$ cat config.mk
export PLATFORM = ihp-sg13g2
export DESIGN_NAME = projectile_scheduler_flat
export DESIGN_NICKNAME = d
export VERILOG_FILES = /design/src/rtl/projectile_scheduler_pkg.sv /design/src/rtl/projectile_scheduler_if.sv /design/src/rtl/projectile_scheduler_rr_arbiter.sv /design/src/rtl/projectile_scheduler.sv /design/src/flat_wrapper.sv
export SDC_FILE = /design/constraint.sdc
export NUM_CORES = 1
export LEC_CHECK = 0
export CAP_MARGIN = 40
export CORE_MARGIN = 20
export CORE_UTILIZATION = 59
export DETAILED_ROUTE_END_ITERATION = 8
export DONT_BUFFER_PORTS = 1
export GPL_TIMING_DRIVEN = 0
export PLACE_DENSITY_LB_ADDON = 0.15
export SLEW_MARGIN = 20
export SYNTH_ARGS = -nofsm -noshare
export SYNTH_HDL_FRONTEND = slang
export SYNTH_SLANG_ARGS = --single-unit
export TNS_END_PERCENT = 50
$ cat constraint.sdc
create_clock -name clk -period 2.2 [get_ports clk]
set_input_delay 0.11 -clock clk [delete_from_list [all_inputs] [get_ports clk]]
set_output_delay 0.11 -clock clk [all_outputs]
set_load 0.01 [all_outputs]
$ cat src/rtl/projectile_scheduler_pkg.sv
// Shared constants and types for the projectile scheduler: pool sizing,
// playfield geometry, movement speeds and the per-slot state record.
package projectile_scheduler_pkg;

   localparam int NUM_SLOTS  = 4;
   localparam int NUM_MONS   = 5;
   localparam int COORD_W    = 10;
   localparam int TANK_SPEED = 4;
   localparam int MONS_SPEED = 2;
   localparam int Y_TOP      = 35;
   localparam int Y_BOTTOM   = 515;
   localparam int X_LEFT     = 144;
   localparam int X_RIGHT    = 784;

   // Spawn offsets: tank shots appear above the tank, monster shots below the monster
   localparam int TANK_SPAWN_DY = 6;
   localparam int MONS_SPAWN_DY = 4;

   localparam int MONS_IDX_W = $clog2(NUM_MONS);

   typedef logic [COORD_W-1:0] coord_t;

   typedef enum logic {
      SHOT_DOWN = 1'b0,
      SHOT_UP   = 1'b1
   } shot_dir_e;

   typedef struct packed {
      logic      valid;
      shot_dir_e dir;
      coord_t    x;
      coord_t    y;
   } slot_t;

endpackage

$ cat src/rtl/projectile_scheduler_if.sv
// Request/grant and slot-state bundle between the game logic and the
// projectile scheduler. The requester side drives fire requests and hit
// clears; the scheduler drives slot state and grants.
interface projectile_scheduler_if;
   import projectile_scheduler_pkg::*;

   logic                          tick;
   logic                          tank_fire;
   logic [COORD_W-1:0]            tank_x;
   logic [COORD_W-1:0]            tank_y;
   logic [NUM_MONS-1:0]           mons_fire;
   logic [NUM_MONS*COORD_W-1:0]   mons_x;
   logic [NUM_MONS*COORD_W-1:0]   mons_y;
   logic [NUM_SLOTS-1:0]          hit_clear;
   logic [NUM_SLOTS-1:0]          slot_valid;
   logic [NUM_SLOTS-1:0]          slot_up;
   logic [NUM_SLOTS*COORD_W-1:0]  slot_x;
   logic [NUM_SLOTS*COORD_W-1:0]  slot_y;
   logic                          tank_grant;
   logic [NUM_MONS-1:0]           mons_grant;

   modport master (
      output tick, tank_fire, tank_x, tank_y, mons_fire, mons_x, mons_y, hit_clear,
      input  slot_valid, slot_up, slot_x, slot_y, tank_grant, mons_grant
   );

   modport slave (
      input  tick, tank_fire, tank_x, tank_y, mons_fire, mons_x, mons_y, hit_clear,
      output slot_valid, slot_up, slot_x, slot_y, tank_grant, mons_grant
   );

endinterface

$ cat src/rtl/projectile_scheduler_rr_arbiter.sv
// Round-robin pick over N level requests. Purely combinational: the caller
// owns the pointer register and loads next_ptr only when the grant is taken.
module rr_arbiter #(
   parameter int N  = 5,
   parameter int PW = $clog2(N)
) (
   input  logic [N-1:0]  req,
   input  logic [PW-1:0] ptr,
   output logic [N-1:0]  gnt,
   output logic [PW-1:0] next_ptr
);

   logic [PW-1:0] idx;
   logic          found;

   // Scan from ptr upward with wrap; first requester wins, pointer moves past it
   always_comb begin
      gnt      = '0;
      next_ptr = ptr;
      found    = 1'b0;
      idx      = '0;
      for (int k = 0; k < N; k++) begin
         idx = PW'((int'(ptr) + k) % N);
         if (!found && req[idx]) begin
            found    = 1'b1;
            gnt[idx] = 1'b1;
            next_ptr = PW'((int'(idx) + 1) % N);
         end
      end
   end

endmodule

$ cat src/rtl/projectile_scheduler.sv
// Shared projectile slot pool for the tank and the monster row. On each game
// tick live shots advance (or drop off the playfield) and at most one new
// shot is allocated into the lowest slot that was free before the edge.
// Collision hits free a slot on any edge and win over everything else.
module projectile_scheduler
   import projectile_scheduler_pkg::*;
(
   input  logic                    clk,
   input  logic                    rst,
   projectile_scheduler_if.slave   bus
);

   // Exit thresholds use one extra bit so y - speed / y + speed never wrap
   localparam logic [COORD_W:0] UP_LIMIT   = (COORD_W+1)'(Y_TOP + TANK_SPEED);
   localparam logic [COORD_W:0] DOWN_LIMIT = (COORD_W+1)'(Y_BOTTOM);
   localparam logic [COORD_W:0] MONS_STEP  = (COORD_W+1)'(MONS_SPEED);

   slot_t                 slot_q   [NUM_SLOTS];
   slot_t                 slot_nxt [NUM_SLOTS];
   slot_t                 spawn;
   logic [NUM_SLOTS-1:0]  up_live;
   logic [NUM_SLOTS-1:0]  free;
   logic [NUM_SLOTS-1:0]  taken;
   logic [NUM_SLOTS-1:0]  target;
   logic [NUM_SLOTS-1:0]  load;
   logic                  any_free;
   logic                  tank_sel;
   logic                  mons_any;
   logic [NUM_MONS-1:0]   arb_gnt;
   logic [NUM_MONS-1:0]   mons_sel;
   logic [MONS_IDX_W-1:0] rr_ptr;
   logic [MONS_IDX_W-1:0] rr_next;
   logic                  tank_grant_q;
   logic [NUM_MONS-1:0]   mons_grant_q;

   function automatic logic exits(slot_t s);
      logic [COORD_W:0] y_ext;
      y_ext = {1'b0, s.y};
      if (s.dir == SHOT_UP) return y_ext < UP_LIMIT;
      return (y_ext + MONS_STEP) > DOWN_LIMIT;
   endfunction

   function automatic coord_t step_y(slot_t s);
      if (s.dir == SHOT_UP) return s.y - coord_t'(TANK_SPEED);
      return s.y + coord_t'(MONS_SPEED);
   endfunction

   // Hit clear wins; otherwise a tick moves or retires a live shot, or loads a new one
   function automatic slot_t next_slot(slot_t cur, logic clr, logic stp, logic ld, slot_t sp);
      slot_t n;
      n = cur;
      if (clr) begin
         n.valid = 1'b0;
      end else if (stp && cur.valid) begin
         if (exits(cur)) n.valid = 1'b0;
         else            n.y     = step_y(cur);
      end else if (ld) begin
         n = sp;
      end
      return n;
   endfunction

   // Free-slot priority encoder and per-slot next state
   for (genvar i = 0; i < NUM_SLOTS; i++) begin : g_slot
      assign up_live[i] = slot_q[i].valid && (slot_q[i].dir == SHOT_UP);
      assign free[i]    = !slot_q[i].valid && !bus.hit_clear[i];
      if (i == 0) begin : g_first
         assign taken[i] = 1'b0;
      end else begin : g_rest
         assign taken[i] = taken[i-1] | free[i-1];
      end
      assign target[i]   = free[i] & ~taken[i];
      assign load[i]     = target[i] & (tank_sel | mons_any);
      assign slot_nxt[i] = next_slot(slot_q[i], bus.hit_clear[i], bus.tick, load[i], spawn);
   end

   assign any_free = |free;
   assign tank_sel = bus.tick && any_free && bus.tank_fire && !(|up_live);
   assign mons_sel = (bus.tick && any_free && !tank_sel) ? arb_gnt : '0;
   assign mons_any = |mons_sel;

   rr_arbiter #(.N(NUM_MONS), .PW(MONS_IDX_W)) u_rr (
      .req      (bus.mons_fire),
      .ptr      (rr_ptr),
      .gnt      (arb_gnt),
      .next_ptr (rr_next)
   );

   // Spawn record for whichever requester won this tick
   always_comb begin
      spawn.valid = 1'b1;
      spawn.dir   = SHOT_UP;
      spawn.x     = bus.tank_x;
      spawn.y     = bus.tank_y - coord_t'(TANK_SPAWN_DY);
      if (!tank_sel) begin
         for (int m = 0; m < NUM_MONS; m++) begin
            if (mons_sel[m]) begin
               spawn.dir = SHOT_DOWN;
               spawn.x   = bus.mons_x[m*COORD_W +: COORD_W];
               spawn.y   = bus.mons_y[m*COORD_W +: COORD_W] + coord_t'(MONS_SPAWN_DY);
            end
         end
      end
   end

   // Slot pool, grant pulses and round-robin pointer; reset wipes everything at once
   always_ff @(posedge clk or posedge rst) begin
      if (rst) begin
         for (int i = 0; i < NUM_SLOTS; i++) slot_q[i] <= '0;
         tank_grant_q <= 1'b0;
         mons_grant_q <= '0;
         rr_ptr       <= '0;
      end else begin
         for (int i = 0; i < NUM_SLOTS; i++) slot_q[i] <= slot_nxt[i];
         tank_grant_q <= tank_sel;
         mons_grant_q <= mons_sel;
         if (mons_any) rr_ptr <= rr_next;
      end
   end

   // Flatten registered slot state onto the packed output buses
   always_comb begin
      bus.slot_valid = '0;
      bus.slot_up    = '0;
      bus.slot_x     = '0;
      bus.slot_y     = '0;
      for (int i = 0; i < NUM_SLOTS; i++) begin
         bus.slot_valid[i]                 = slot_q[i].valid;
         bus.slot_up[i]                    = (slot_q[i].dir == SHOT_UP);
         bus.slot_x[i*COORD_W +: COORD_W]  = slot_q[i].x;
         bus.slot_y[i*COORD_W +: COORD_W]  = slot_q[i].y;
      end
   end

   assign bus.tank_grant = tank_grant_q;
   assign bus.mons_grant = mons_grant_q;

endmodule
$ cat src/flat_wrapper.sv
// flat-port wrapper written by rule: the top's interface ports become plain ports
module projectile_scheduler_flat import projectile_scheduler_pkg::*;
  (clk, rst, bus_tick, bus_tank_fire, bus_tank_x, bus_tank_y, bus_mons_fire, bus_mons_x, bus_mons_y, bus_hit_clear, bus_slot_valid, bus_slot_up, bus_slot_x, bus_slot_y, bus_tank_grant, bus_mons_grant);
  projectile_scheduler_if bus_i ();
  input  logic clk;
  input  logic rst;
  input wire logic [$bits(bus_i.tick)-1:0] bus_tick;
  input wire logic [$bits(bus_i.tank_fire)-1:0] bus_tank_fire;
  input wire logic [$bits(bus_i.tank_x)-1:0] bus_tank_x;
  input wire logic [$bits(bus_i.tank_y)-1:0] bus_tank_y;
  input wire logic [$bits(bus_i.mons_fire)-1:0] bus_mons_fire;
  input wire logic [$bits(bus_i.mons_x)-1:0] bus_mons_x;
  input wire logic [$bits(bus_i.mons_y)-1:0] bus_mons_y;
  input wire logic [$bits(bus_i.hit_clear)-1:0] bus_hit_clear;
  output wire logic [$bits(bus_i.slot_valid)-1:0] bus_slot_valid;
  output wire logic [$bits(bus_i.slot_up)-1:0] bus_slot_up;
  output wire logic [$bits(bus_i.slot_x)-1:0] bus_slot_x;
  output wire logic [$bits(bus_i.slot_y)-1:0] bus_slot_y;
  output wire logic [$bits(bus_i.tank_grant)-1:0] bus_tank_grant;
  output wire logic [$bits(bus_i.mons_grant)-1:0] bus_mons_grant;
  assign bus_i.tick = bus_tick;
  assign bus_i.tank_fire = bus_tank_fire;
  assign bus_i.tank_x = bus_tank_x;
  assign bus_i.tank_y = bus_tank_y;
  assign bus_i.mons_fire = bus_mons_fire;
  assign bus_i.mons_x = bus_mons_x;
  assign bus_i.mons_y = bus_mons_y;
  assign bus_i.hit_clear = bus_hit_clear;
  assign bus_slot_valid = bus_i.slot_valid;
  assign bus_slot_up = bus_i.slot_up;
  assign bus_slot_x = bus_i.slot_x;
  assign bus_slot_y = bus_i.slot_y;
  assign bus_tank_grant = bus_i.tank_grant;
  assign bus_mons_grant = bus_i.mons_grant;
  projectile_scheduler u_core (.clk(clk), .rst(rst), .bus(bus_i));
endmodule
# Word-level counts from Yosys, hierarchy flattened
# Index checks and enable logic that the tools add are counted.
# op_classes
eq_ne	8
n_reduce_logical	64
addsub	27
n_lt_le_gt_ge	18
bitwise	25
div_mod_pow	10
n_mux	113
# ops
operator	n
$mod 32x4->32 const B	9
$mux 10	16
$mux 21	6
$mux 22	4
$mux 1	66
$add 10x3->10 const B	5
$sub 10x3->10 const B	5
$add 10x2->11 const B	4
$gt 11x10->1 const B	4
$add 10x2->10 const B	4
$lt 10x6->1 const B	4
$mod 4x4->32 const B	1
$mux 5	6
$logic_and 1x1->1	25
$add 3x1->4 const B	6
$reduce_and 3->1	8
$lt 3x4->1 const B	5
$or 5x5->5	4
$bmux 1 s3	5
$demux 1 s3	5
$ge 3x1->1 const B	5
$mux 3	5
$logic_not 1->1	14
$ne 3x3->1 const B	4
other kinds (12)	45
# totals
inputBits	133
output_inout_bits	94
reg_bits	97
elab_cells	284

# Longest topological paths before layout
# Gate-level depths: netlist of the first run.
# depth
depth_word	26
ltp_mapped	17
depth_no_buf	11

# Cells and area by module
# Synthesis of the first run repeated with hierarchy kept, for this count alone.
# unflattened
hier_cells	1109
hier_area_um2	15083.1
# modules_own_cells
module	n_inst	area_per_inst_um2	cells_per_inst	seq_area_each_um2
projectile_scheduler	1	13316.3	933	4751.9
rr_arbiter	1	1766.7	176	0.0

# Least setup slack after synthesis of the first run
# OpenSTA, ideal clock, no wires.
# synth_path
path_type	reg-to-reg
startpoint	register u_core.rr_ptr[0]
endpoint	register, netlist name u_core.bus.slot_y[18]
setup_ps	125
arrival_ps	1998
path_buffers	6
slack_ps	77
t_required_ps	2075
path_stages_with_launch	17
period_less_slack_ps	2123
cell_sequence	dfrbpq_1 buf_16 mux2_1 mux4_1 buf_4 nor4_2 and2_2 buf_8 a21o_1 a21o_1 buf_2 a221oi_1 buf_8 nand2b_2 buf_8 a221oi_1 o21ai_1
# synth_via
elab_chain_len	25
elab_cells_between_ends	79
cone_classes	4 x add/sub; 5 x div; 10 x order compare; 38 x mux; 6 x bitwise; 16 x reduce/logical
# synth_lines
item	line_no	text
start: declaration	projectile_scheduler.sv:31	logic [MONS_IDX_W-1:0] rr_ptr;
start signal: assignment	projectile_scheduler.sv:117	if (mons_any) rr_ptr <= rr_next;
branches (longest 15 deep; another with $mod 32x4->32)	n/a	
$mux 5 *	projectile_scheduler_rr_arbiter.sv:24	if (!found && req[idx]) begin
$mux 5 *	projectile_scheduler.sv:79	assign mons_sel = (bus.tick && any_free && !tank_sel) ? arb_gnt : '0;
$mux 21 (5 in a row)	projectile_scheduler.sv:97	if (mons_sel[m]) begin
$mux 21	projectile_scheduler.sv:95	if (!tank_sel) begin
$mux 22	projectile_scheduler.sv:57	end else if (ld) begin
$mux 10	projectile_scheduler.sv:54	end else if (stp && cur.valid) begin
# Mark *: on every way between the ends. The select of a mux whose other input is x is not followed.
# A chain may end at the register's enable or synchronous reset.

# Final worst setup path of the first run
# layout_path
startpoint	register u_core.rr_ptr[0]
endpoint	register, netlist name u_core.bus.slot_x[11]
# layout_via
elab_chain_len	23
elab_cells_between_ends	76
cone_classes	4 x add/sub; 5 x div; 10 x order compare; 36 x mux; 6 x bitwise; 15 x reduce/logical
# layout_lines
item	line_no
branches (longest 15 deep; another with $mod 32x4->32)	n/a
$mux 5 *	projectile_scheduler_rr_arbiter.sv:24
$mux 5 *	projectile_scheduler.sv:79
$mux 21 (5 in a row)	projectile_scheduler.sv:97
$mux 21	projectile_scheduler.sv:95
# Marks and branches as above.

==> results.toml, run 1 <==
[routing]
ant_nets = 0
drt_first_iter_violations = 727
wl_per_cell_um = 35.0
drc = 0
dr.pass1.iters = 5
viasPerCell = 7.10
finalWirelength_um = 42600
dr_total_vias = 8644

[power_and_ir_drop]
leakage_nw = 515
powerDensity_mw_per_mm2 = 677
irDropWorstVdd_uv = 10600

[clock_network]
clk_path_buf_depth = 2
clk_pin_slew_ps = 30
insertion_delay_ps = 310
clockRootBuffer = "buf_8"
clock-sinks = 97
htreeDepth = 4
cts_buffers = 17
cts_tree = "done"

[global_routing]
grt_pass1_vias = 7957
grt_usage_pct = 14.2
antenna_found_initial = 0
globalRouteOverflowTotal = 0
grt_max_degree = 17
grt_pass1_wl_um = 60700

[worst_setup_path]
cpMaxStageDelayCell = "a221oi_1"
cp.required_ps = 2380
critPathMaxStageDelay_ps = 300
cp_cell_sequence = "buf_16 -> buf_16 -> nor2b_2 -> buf_2 -> buf_2 -> a22oi_1 -> a221oi_1 -> nor2_1 -> a21oi_2 -> nand4_1 -> buf_1 -> a221oi_1 -> buf_2 -> buf_8 -> buf_16 -> nor2_2 -> buf_8 -> buf_16 -> buf_8 -> mux2_1"
worstPathMaxFanout = 7
arrival_ps = 2620
critPathKind = "flop to flop"
reg2reg_depth = 20
cp-start-kind = "flop"
crit_top_cell = "buf_16"
end_kind = "flop"

[yosys]
syn-cell-area_mm2 = 0.0142
synth.top_cell.area_share_pct = 33.4
synth_top_flop_cell = "dfrbpq_1"
netlist_instances = 1009
yosys.cell_types.count = 39
synth_warnings = 1
ys_seq_area_share_pct = 33.4
synth.net_count = 1142
synth_area_leaders = "dfrbpq_1 33%, mux2_1 7.8%, o21ai_1 6.2%"
ys_ff_latch = 97
synth_area_leader_cell = "dfrbpq_1"
avgSynthCellArea_um2 = 14.1

[final_layout]
fin_nets = 1338
drive_gt1_share_pct = 15.7
syn_to_final_growth_pct = 25.1
insertedDiodeCount = 0

[run_status]
violations = "fanout limit, setup timing"
outcome = "finished with violations"

[placed_design]
post-place-ws_ps = -1460
io_buffers = 0
gp_congestion = 0.624
dp_hpwl_um = 31600

[timing]
drv_fanout = 1
rsz0062_at_grt = "true"
setup_viol = 91
worst_slack_ps = -245
relSlewSlack_pct = 77.1
worst_pin_slew_ps = 574
fmax_mhz = 409
finalCritPeriodShare_pct = 111
slew_viol_final = 0
skew_ps = 16.3
fin_hold_ws_ps = 41.2
period_minus_slack_ps = 2450
hold_viol = 0

[job]
cap_viol_max_count = 0

[hold_path]
holdPathStages = 2
hold_class = "primary input to flop"

[die]
std_cell_rows = 40
dieArea_mm2 = 0.0382
die_w_um = 195
io_pins = 227
tapCellCount = 0
coreArea_mm2 = 0.0234
die_h_um = 195
initial_core_util_pct = 60.7
## cell usage in the layout (no fill, tap or decap), types with 10 or more instances in the layout
| cell | n |
|---|---|
| buf_16 | 36 |
| nor2_1 | 64 |
| buf_4 | 21 |
| nor4_1 | 14 |
| nand2_1 | 78 |
| xnor2_1 | 22 |
| inv_1 | 55 |
| xor2_1 | 16 |
| o21ai_1 | 98 |
| nand2b_1 | 35 |
| and3_1 | 10 |
| buf_1 | 139 |
| nand4_1 | 15 |
| and2_1 | 29 |
| a221oi_1 | 26 |
| mux2_1 | 61 |
| nor2b_1 | 13 |
| buf_8 | 45 |
| a21o_1 | 44 |
| a21oi_1 | 37 |
| nand3_1 | 85 |
| dfrbpq_1 | 95 |
| nor3_1 | 19 |
| a22oi_1 | 37 |
| or2_1 | 13 |
| buf_2 | 43 |
## registers in the layout, summed over array words and instances (netlist names)
| name | count |
|---|---|
| u_core.bus.slot_valid | 4 |
| u_core.bus.tank_grant | 1 |
| u_core.bus.slot_x | 40 |
| u_core.bus.mons_grant | 5 |
| u_core.bus.slot_y | 40 |
| u_core.bus.slot_up | 4 |
| u_core.rr_ptr | 3 |
## repair_timing
action | 4_1_cts | 5_1_grt
setup buffers | 93 | 44
hold endpoints to repair | 2 | 0
gates resized for setup | 127 | 62
setup endpoints to repair | 94 | 91
hold buffers | 2 | 0
pin swaps | 55 | 65
## per-stage QoR
step / TNS, ps / instance area [um2] / cells / power (mW) / util (%)
after global routing: -22420 / 17800 / 1218 / 12.7 / 76.0
after floorplan: 0 / 14200 / 1009 / 7.23 / -
after CTS: -11850 / 17100 / 1189 / 11.5 / 73.1
final: -14400 / 17800 / 1218 / 12.1 / 76.0
after detailed placement: -93210 / 14700 / 1071 / 8.62 / 62.7
after global placement: -56700 / 14200 / 1009 / 8.42 / 60.7
## layer usage
layer	wire, um	global-route usage [%]	share of wire, %
Metal5	30	0	0.070
Metal4	3590	0.557	8.4
Metal3	18700	22.5	44
Metal2	20300	35.2	48
## report_power, final
group | switching [mW] | internal, mW
Clock | 0.572 | 1.11
Sequential | 0.661 | 3.54
Combinational | 3.02 | 3.16
Total | 4.26 | 7.81
## critical path, delay by kind of cell, from the launching register on
kind	cells	cell delay, ps
AOI/OAI and AO/OA	4	600
muxes	1	150
buffers and inverters	11	930
and+or+nand+nor	4	440
DFF	1	210
## synthesized netlist by cell type (16+ instances only)
library cell and count:
nor3_1 21, and2_1 32, nand2b_1 38, xor2_1 16, buf_2 22, mux2_1 61, buf_1 45, nand3_1 85
a22oi_1 37, dfrbpq_1 97, a21o_1 47, xnor2_1 22, a21oi_1 43, inv_1 41, o21ai_1 98, nand2_1 80
nor2_1 65, a221oi_1 26
## worst paths after layout
| kind | slack (ps) | to | from |
|---|---|---|---|
| max in group asynchronous | 1340 | u_core.bus.slot_x[7]$_DFFE_PP0P_ | rst |
| hold / removal | 40 | u_core.bus.slot_y[1]$_DFFE_PP0P_ | bus_hit_clear[0] |
| min in group asynchronous | 170 | u_core.bus.slot_y[5]$_DFFE_PP0P_ | rst |
| setup / recovery | -250 | u_core.bus.slot_x[11]$_DFFE_PP0P_ | u_core.rr_ptr[0]$_DFFE_PP0P_ |
| setup reg to reg | -250 | u_core.bus.slot_x[11]$_DFFE_PP0P_ | u_core.rr_ptr[0]$_DFFE_PP0P_ |
| hold reg to reg | 350 | u_core.bus.slot_x[15]$_DFFE_PP0P_ | u_core.bus.slot_x[15]$_DFFE_PP0P_ |
## kinds of logic (layout without fill, tap and decap cells)
group	count (synthesis)	in the layout	share of synthesized area [%]
DFF	97	97	33.4
and+or+nand+nor	424	424	26.7
buffers and inverters	134	343	9.02
xor gates and xnor gates	38	38	3.87
muxes	62	62	8.04
AOI/OAI and AO/OA	254	254	19.0
## area by class of cell
type | instances | area, um2
Buffer | 81 | 1140
Clock inverter | 15 | 81.6
Timing Repair Buffer | 188 | 2540
Sequential cell | 97 | 4760
Inverter | 42 | 243
Fill cell | 983 | 5630
Multi-Input combinational cell | 778 | 8300
Clock buffer | 17 | 749
Power figures use the tool's default switching activity.
==> run 2, diff against run 1 <==
--- a/config.mk
+++ b/config.mk
@@ -5,6 +5,7 @@
 export SDC_FILE = /design/constraint.sdc
 export NUM_CORES = 1
 export LEC_CHECK = 0
+export ABC_AREA = 1
 export CAP_MARGIN = 40
 export CORE_MARGIN = 20
 export CORE_UTILIZATION = 59
==> run 2 against run 1 <==
The run still ends with fanout limit, setup timing unresolved. First-iteration DRC count grew 55%. Cell count grew 23%. Sequential share of layout area shrank 1.2 points. Largest power group unchanged. Non-clock buffer count shrank 4. Largest cell class unchanged. Die area grew 2.2%. Highest routed layer unchanged.
==> results.toml, run 2 <==
[final_layout]
final_cell_mix = "231 x nand2_1, 152 x buf_1, 144 x inv_1"
layoutNonFillerInstCount = 1499
insertedDiodeCount = 0
n_fill_cell = 1005
syn_to_final_growth_pct = 27.5
layout_commonest_cell = "nand2_1"
fin_nets = 1619
drive_gt1_share_pct = 18.3
utilization_pct = 78.6

[timing]
skew_ps = 13.3
drv_fanout = 1
period_minus_slack_ps = 2660
rsz0062_at_grt = "true"
hold_viol = 0
fin_setup_tns_ps = -30520
setup_viol = 91
relSlewSlack_pct = 88.6
worst_pin_slew_ps = 287
worst_slack_ps = -456
finalCritPeriodShare_pct = 121
fmax_mhz = 377
slew_viol_final = 0

[routing]
ant_nets = 0
dr.pass1.iters = 4
dr_total_vias = 10100
wl_per_cell_um = 31.1
finalWirelength_um = 46700
drc = 0
drt_first_iter_violations = 1130
viasPerCell = 6.74

[die]
tapCellCount = 0
coreArea_mm2 = 0.0237
dieArea_mm2 = 0.0390
die_h_um = 198
initial_core_util_pct = 61.7
std_cell_rows = 40
die_w_um = 198
io_pins = 227

[worst_setup_path]
arrival_ps = 2830
critPathMaxStageDelay_ps = 220
critPathKind = "flop to flop"
cp_top_family = "simple AND/OR/NAND/NOR gates"
crit_top_cell = "nand2_2"
cpMaxStageDelayCell = "dfrbpq_2"
cp_num_buf_inv = 10
end_kind = "flop"
cp-start-kind = "flop"
worstPathMaxFanout = 8
cp.required_ps = 2370

[power_and_ir_drop]
powerDensity_mw_per_mm2 = 743
total_power_mw = 13.9
irDropWorstVdd_uv = 11600
leakage_nw = 473

[global_routing]
globalRouteOverflowTotal = 0
grt_pass1_wl_um = 64300
grt_pass1_vias = 8815
grt_max_degree = 17
grt_usage_pct = 14.7
antenna_found_initial = 0

[yosys]
synth_common_cells = "271 x nand2_1, 133 x inv_1, 131 x nand3_1, 129 x o21ai_1, 117 x a21oi_1"
synth_area_leaders = "dfrbpq_1 32%, nand2_1 13%, nand3_1 8.1%"
ys_seq_area_share_pct = 32.5
synth_warnings = 1
yosysMostFrequentCell = "nand2_1"
synth_area_leader_cell = "dfrbpq_1"
netlist_instances = 1257
syn-cell-area_mm2 = 0.0146
yosys.cell_types.count = 33
ys_ff_latch = 97
synth.net_count = 1390
synth.top_cell.area_share_pct = 32.5
avgSynthCellArea_um2 = 11.6
synth_top_flop_cell = "dfrbpq_1"

[placed_design]
io_buffers = 0
gp_congestion = 0.668
dp.cells = 1327
dp_hpwl_um = 33500

[run_status]
violations = "fanout limit, setup timing"
outcome = "finished with violations"

[clock_network]
cts_buffers = 17
clock-sinks = 97
htreeDepth = 4
insertion_delay_ps = 310
clk_path_buf_depth = 2
cts_tree = "done"
clockRootBuffer = "buf_8"
clk_pin_slew_ps = 30

[hold_path]
hold_class = "primary input to flop"

[job]
cap_viol_max_count = 0
## run 2: cell count changes in the layout (fill, tap and decap cells not counted), moves of 40 or more
cell / previous run / this run
a21o_1: 44 / 4
nand3_1: 85 / 131
a21oi_1: 37 / 95
mux2_1: 61 / 4
nand2_1: 78 / 231
inv_1: 55 / 144
nand2_2: 6 / 68
## run 2: final timing paths
check / from / to / slack, ps / cells after the start
max: u_core.rr_ptr[2]$_DFFE_PP0P_ / u_core.bus.slot_x[35]$_DFFE_PP0P_ / -460 / 26
min: bus_mons_x[44] / u_core.bus.slot_x[24]$_DFFE_PP0P_ / 60 / 3
max reg2reg: u_core.rr_ptr[2]$_DFFE_PP0P_ / u_core.bus.slot_x[35]$_DFFE_PP0P_ / -460 / 26
min reg2reg: u_core.bus.slot_x[34]$_DFFE_PP0P_ / u_core.bus.slot_x[34]$_DFFE_PP0P_ / 330 / 2
max in group asynchronous: rst / u_core.bus.slot_x[17]$_DFFE_PP0P_ / 1210 / 5
min in group asynchronous: rst / u_core.bus.slot_y[20]$_DFFE_PP0P_ / 160 / 2
## run 2: worst min-delay path, delay by kind of cell
kind	cells	cell delay, ps
and+or+nand+nor	2	180
AOI/OAI and AO/OA	1	40
## run 2: area by class of cell
type	instances	area (um2)	share of cell area, %
plain buffers	46	682	3.66
clock buffers	17	749	4.02
clock inverters	15	81.6	0.438
inverters	143	851	4.56
multi-input cells	962	8850	47.4
flip-flops and latches	97	4750	25.5
repair buffers	219	2690	14.4
## run 2: per-layer routing
metal	vias up	global-route usage [%]	share of wire, %	wire length (um)
Metal1	4643	-	-	-
Metal2	4646	35.9	46	21400
Metal3	781	23.6	44	20500
Metal4	33	0.751	9.6	4500
Metal5	-	0	0.50	235
## run 2: power breakdown
part | internal (mW) | switching [mW]
clock | 1.11 | 0.597
sequential | 3.58 | 0.746
combinational | 3.42 | 4.41
## run 2: what timing repair did
item,in CTS,in global routing
pin swaps,40,38
hold endpoints to repair,1,0
setup buffers,95,54
gates resized for setup,206,74
hold buffers,1,0
endpoints found under the setup margin,92,91
## run 2: metrics by stage
| step | cell area (um2) | hold WS, ps | worst slack (ps) |
|---|---|---|---|
| 2_1_floorplan | 14600 | 240 | 159 |
| 3_3_place_gp | 14600 | 280 | -462 |
| 3_5_place_dp | 15100 | 288 | -956 |
| 4_1_cts | 17800 | 38.4 | -196 |
| 5_1_grt | 18700 | 26.7 | -551 |
| 6_report | 18700 | 57.4 | -456 |
## run 2: kinds of logic after synthesis
family          count (synthesis)  share of synthesized area, %
xor+xnor                       39                          3.87
buf+inv                       198                          9.56
flops                          97                          32.5
simple gates                  657                          36.9
compound gates                262                          16.7
mux                             4                         0.496
==> run 3, diff against run 2 <==
--- a/config.mk
+++ b/config.mk
@@ -5,7 +5,6 @@
 export SDC_FILE = /design/constraint.sdc
 export NUM_CORES = 1
 export LEC_CHECK = 0
-export ABC_AREA = 1
 export CAP_MARGIN = 40
 export CORE_MARGIN = 20
 export CORE_UTILIZATION = 59
==> constraint.sdc (replaced) <==
create_clock -name clk -period 2.2 [get_ports clk]
set_input_delay 0.22 -clock clk [delete_from_list [all_inputs] [get_ports clk]]
set_output_delay 0.22 -clock clk [all_outputs]
set_load 0.01 [all_outputs]
==> run 3 against run 2 <==
The flow still finishes with violations (fanout limit, setup timing). Non-clock buffer count rose by 2. Worst setup slack improved by 210 ps. Sequential power fell by 3%. Cell count fell by 19%. Highest routed layer unchanged.
==> results.toml, run 3 (synthesis results as in run 1) <==
[routing]
viasPerCell = 7.13
dr_total_vias = 8669
dr.pass1.iters = 5
wl_per_cell_um = 34.9
finalWirelength_um = 42500
drc = 0
drt_first_iter_violations = 706
ant_nets = 0

[timing]
fin_setup_tns_ps = -14160
period_minus_slack_ps = 2440
worst_slack_ps = -243
hold_viol = 0
rsz0062_at_grt = "true"
worst_pin_slew_ps = 582
skew_ps = 15.1
setup_viol = 90
slew_viol_final = 0
drv_fanout = 1
fin_hold_ws_ps = 70.6
fmax_mhz = 409
relSlewSlack_pct = 76.8
finalCritPeriodShare_pct = 111

[final_layout]
insertedDiodeCount = 0
fin_nets = 1336
n_fill_cell = 988
syn_to_final_growth_pct = 24.9
utilization_pct = 75.9
drive_gt1_share_pct = 15.7
final_cell_mix = "139 x buf_1, 98 x o21ai_1, 95 x dfrbpq_1"
layout_commonest_cell = "buf_1"

[die]
die_h_um = 195
die_w_um = 195
coreArea_mm2 = 0.0234
initial_core_util_pct = 60.7
std_cell_rows = 40
tapCellCount = 0
io_pins = 227
dieArea_mm2 = 0.0382

[worst_setup_path]
critPathKind = "flop to flop"
r2r_start = "u_core.rr_ptr[0]$_DFFE_PP0P_"
cp-start-kind = "flop"
critPathLaunch = "u_core.rr_ptr[0]$_DFFE_PP0P_"
arrival_ps = 2620
end_kind = "flop"
worstPathMaxFanout = 7
cp.required_ps = 2380

[clock_network]
clockRootBuffer = "buf_8"
clk_path_buf_depth = 2
clk_pin_slew_ps = 30
cts_hold_buffers = 0
clock-sinks = 97
insertion_delay_ps = 310
cts_tree = "done"
cts_buffers = 17
htreeDepth = 4

[run_status]
outcome = "finished with violations"
violations = "fanout limit, setup timing"

[hold_path]
hold_class = "primary input to flop"
hp-start = "bus_hit_clear[0]"

[global_routing]
globalRouteOverflowTotal = 0
grt_max_degree = 17
grt_pass1_wl_um = 60600
grt_pass1_vias = 7936
grt_usage_pct = 14.2
antenna_found_initial = 0

[job]
cap_viol_max_count = 0

[power_and_ir_drop]
powerDensity_mw_per_mm2 = 678
irDropWorstVdd_uv = 10600
leakage_nw = 516

[placed_design]
dp_hpwl_um = 31600
io_buffers = 0
gp_congestion = 0.624
-- run 3: cell count changes in the layout (fill, tap and decap cells not counted), sizes merged, moves of 30 or more --
| cell | change |
|---|---|
| a21oi | -74 |
| mux2 | +57 |
| nor2 | -44 |
| inv | -101 |
| a22oi | +35 |
| and2 | +30 |
| o21ai | -31 |
| a21o | +43 |
| nand3 | -46 |
| nand2 | -215 |
-- run 3: per-stage QoR --
stage	instance area (um2)	cells	setup slack, ps	total power, mW
3_3_place_gp	14200	1009	-566	8.42
6_report	17800	1216	-243	12.1
2_1_floorplan	14200	1009	77.4	7.23
4_1_cts	17100	1187	-209	11.5
5_1_grt	17800	1216	-348	12.7
3_5_place_dp	14700	1071	-1460	8.62
-- run 3: area by class of cell --
class	instances	area [um2]	share of cell area, %
inverters	42	243	1.37
flip-flops and latches	97	4760	26.7
multi-input cells	778	8300	46.7
plain buffers	81	1140	6.43
clock buffers	17	749	4.21
repair buffers	186	2510	14.1
clock inverters	15	81.6	0.459
-- run 3: routing by layer --
metal	vias up	wire length, um	global-route usage (%)
Metal1	4049	-	-
Metal2	4056	20500	35.2
Metal3	562	18700	22.4
Metal4	2	3280	0.557
Metal5	-	6	0
-- run 3: what timing repair did --
action                     CTS  global route
setup buffers               93            44
resized for setup          127            62
pin swaps                   55            65
setup endpoints to repair   94            91
-- run 3: path summary, 6_finish.rpt --
check                                                    end  slack, ps  cells after the start
max                        u_core.bus.slot_x[11]$_DFFE_PP0P_       -240                     22
min                        u_core.bus.slot_up[0]$_DFFE_PP0P_         70                      2
max reg2reg                u_core.bus.slot_x[11]$_DFFE_PP0P_       -240                     22
min reg2reg                 u_core.bus.slot_x[8]$_DFFE_PP0P_        350                      1
max in group asynchronous   u_core.bus.slot_x[7]$_DFFE_PP0P_       1250                      5
min in group asynchronous   u_core.bus.slot_y[5]$_DFFE_PP0P_        270                      2
-- run 3: report_power, final --
part           internal, mW  switching [mW]
clock network          1.11           0.574
registers              3.54           0.659
logic                  3.15            3.03
total                  7.80            4.26
-- run 3: worst max-delay path, stage by stage (launching register included) --
cell and delay, ps:
dfrbpq_2 210, buf_16 80, buf_16 70, nor2b_2 110
buf_2 90, buf_2 80, a22oi_1 80, buf_1 100
nand2_1 60, a221oi_1 80, buf_2 110, o21ai_1 130
nand4_1 180, buf_1 110, a221oi_1 130, buf_2 130
buf_8 80, buf_16 70, nor2_2 60, buf_8 90
buf_16 70, buf_8 70, mux2_1 150
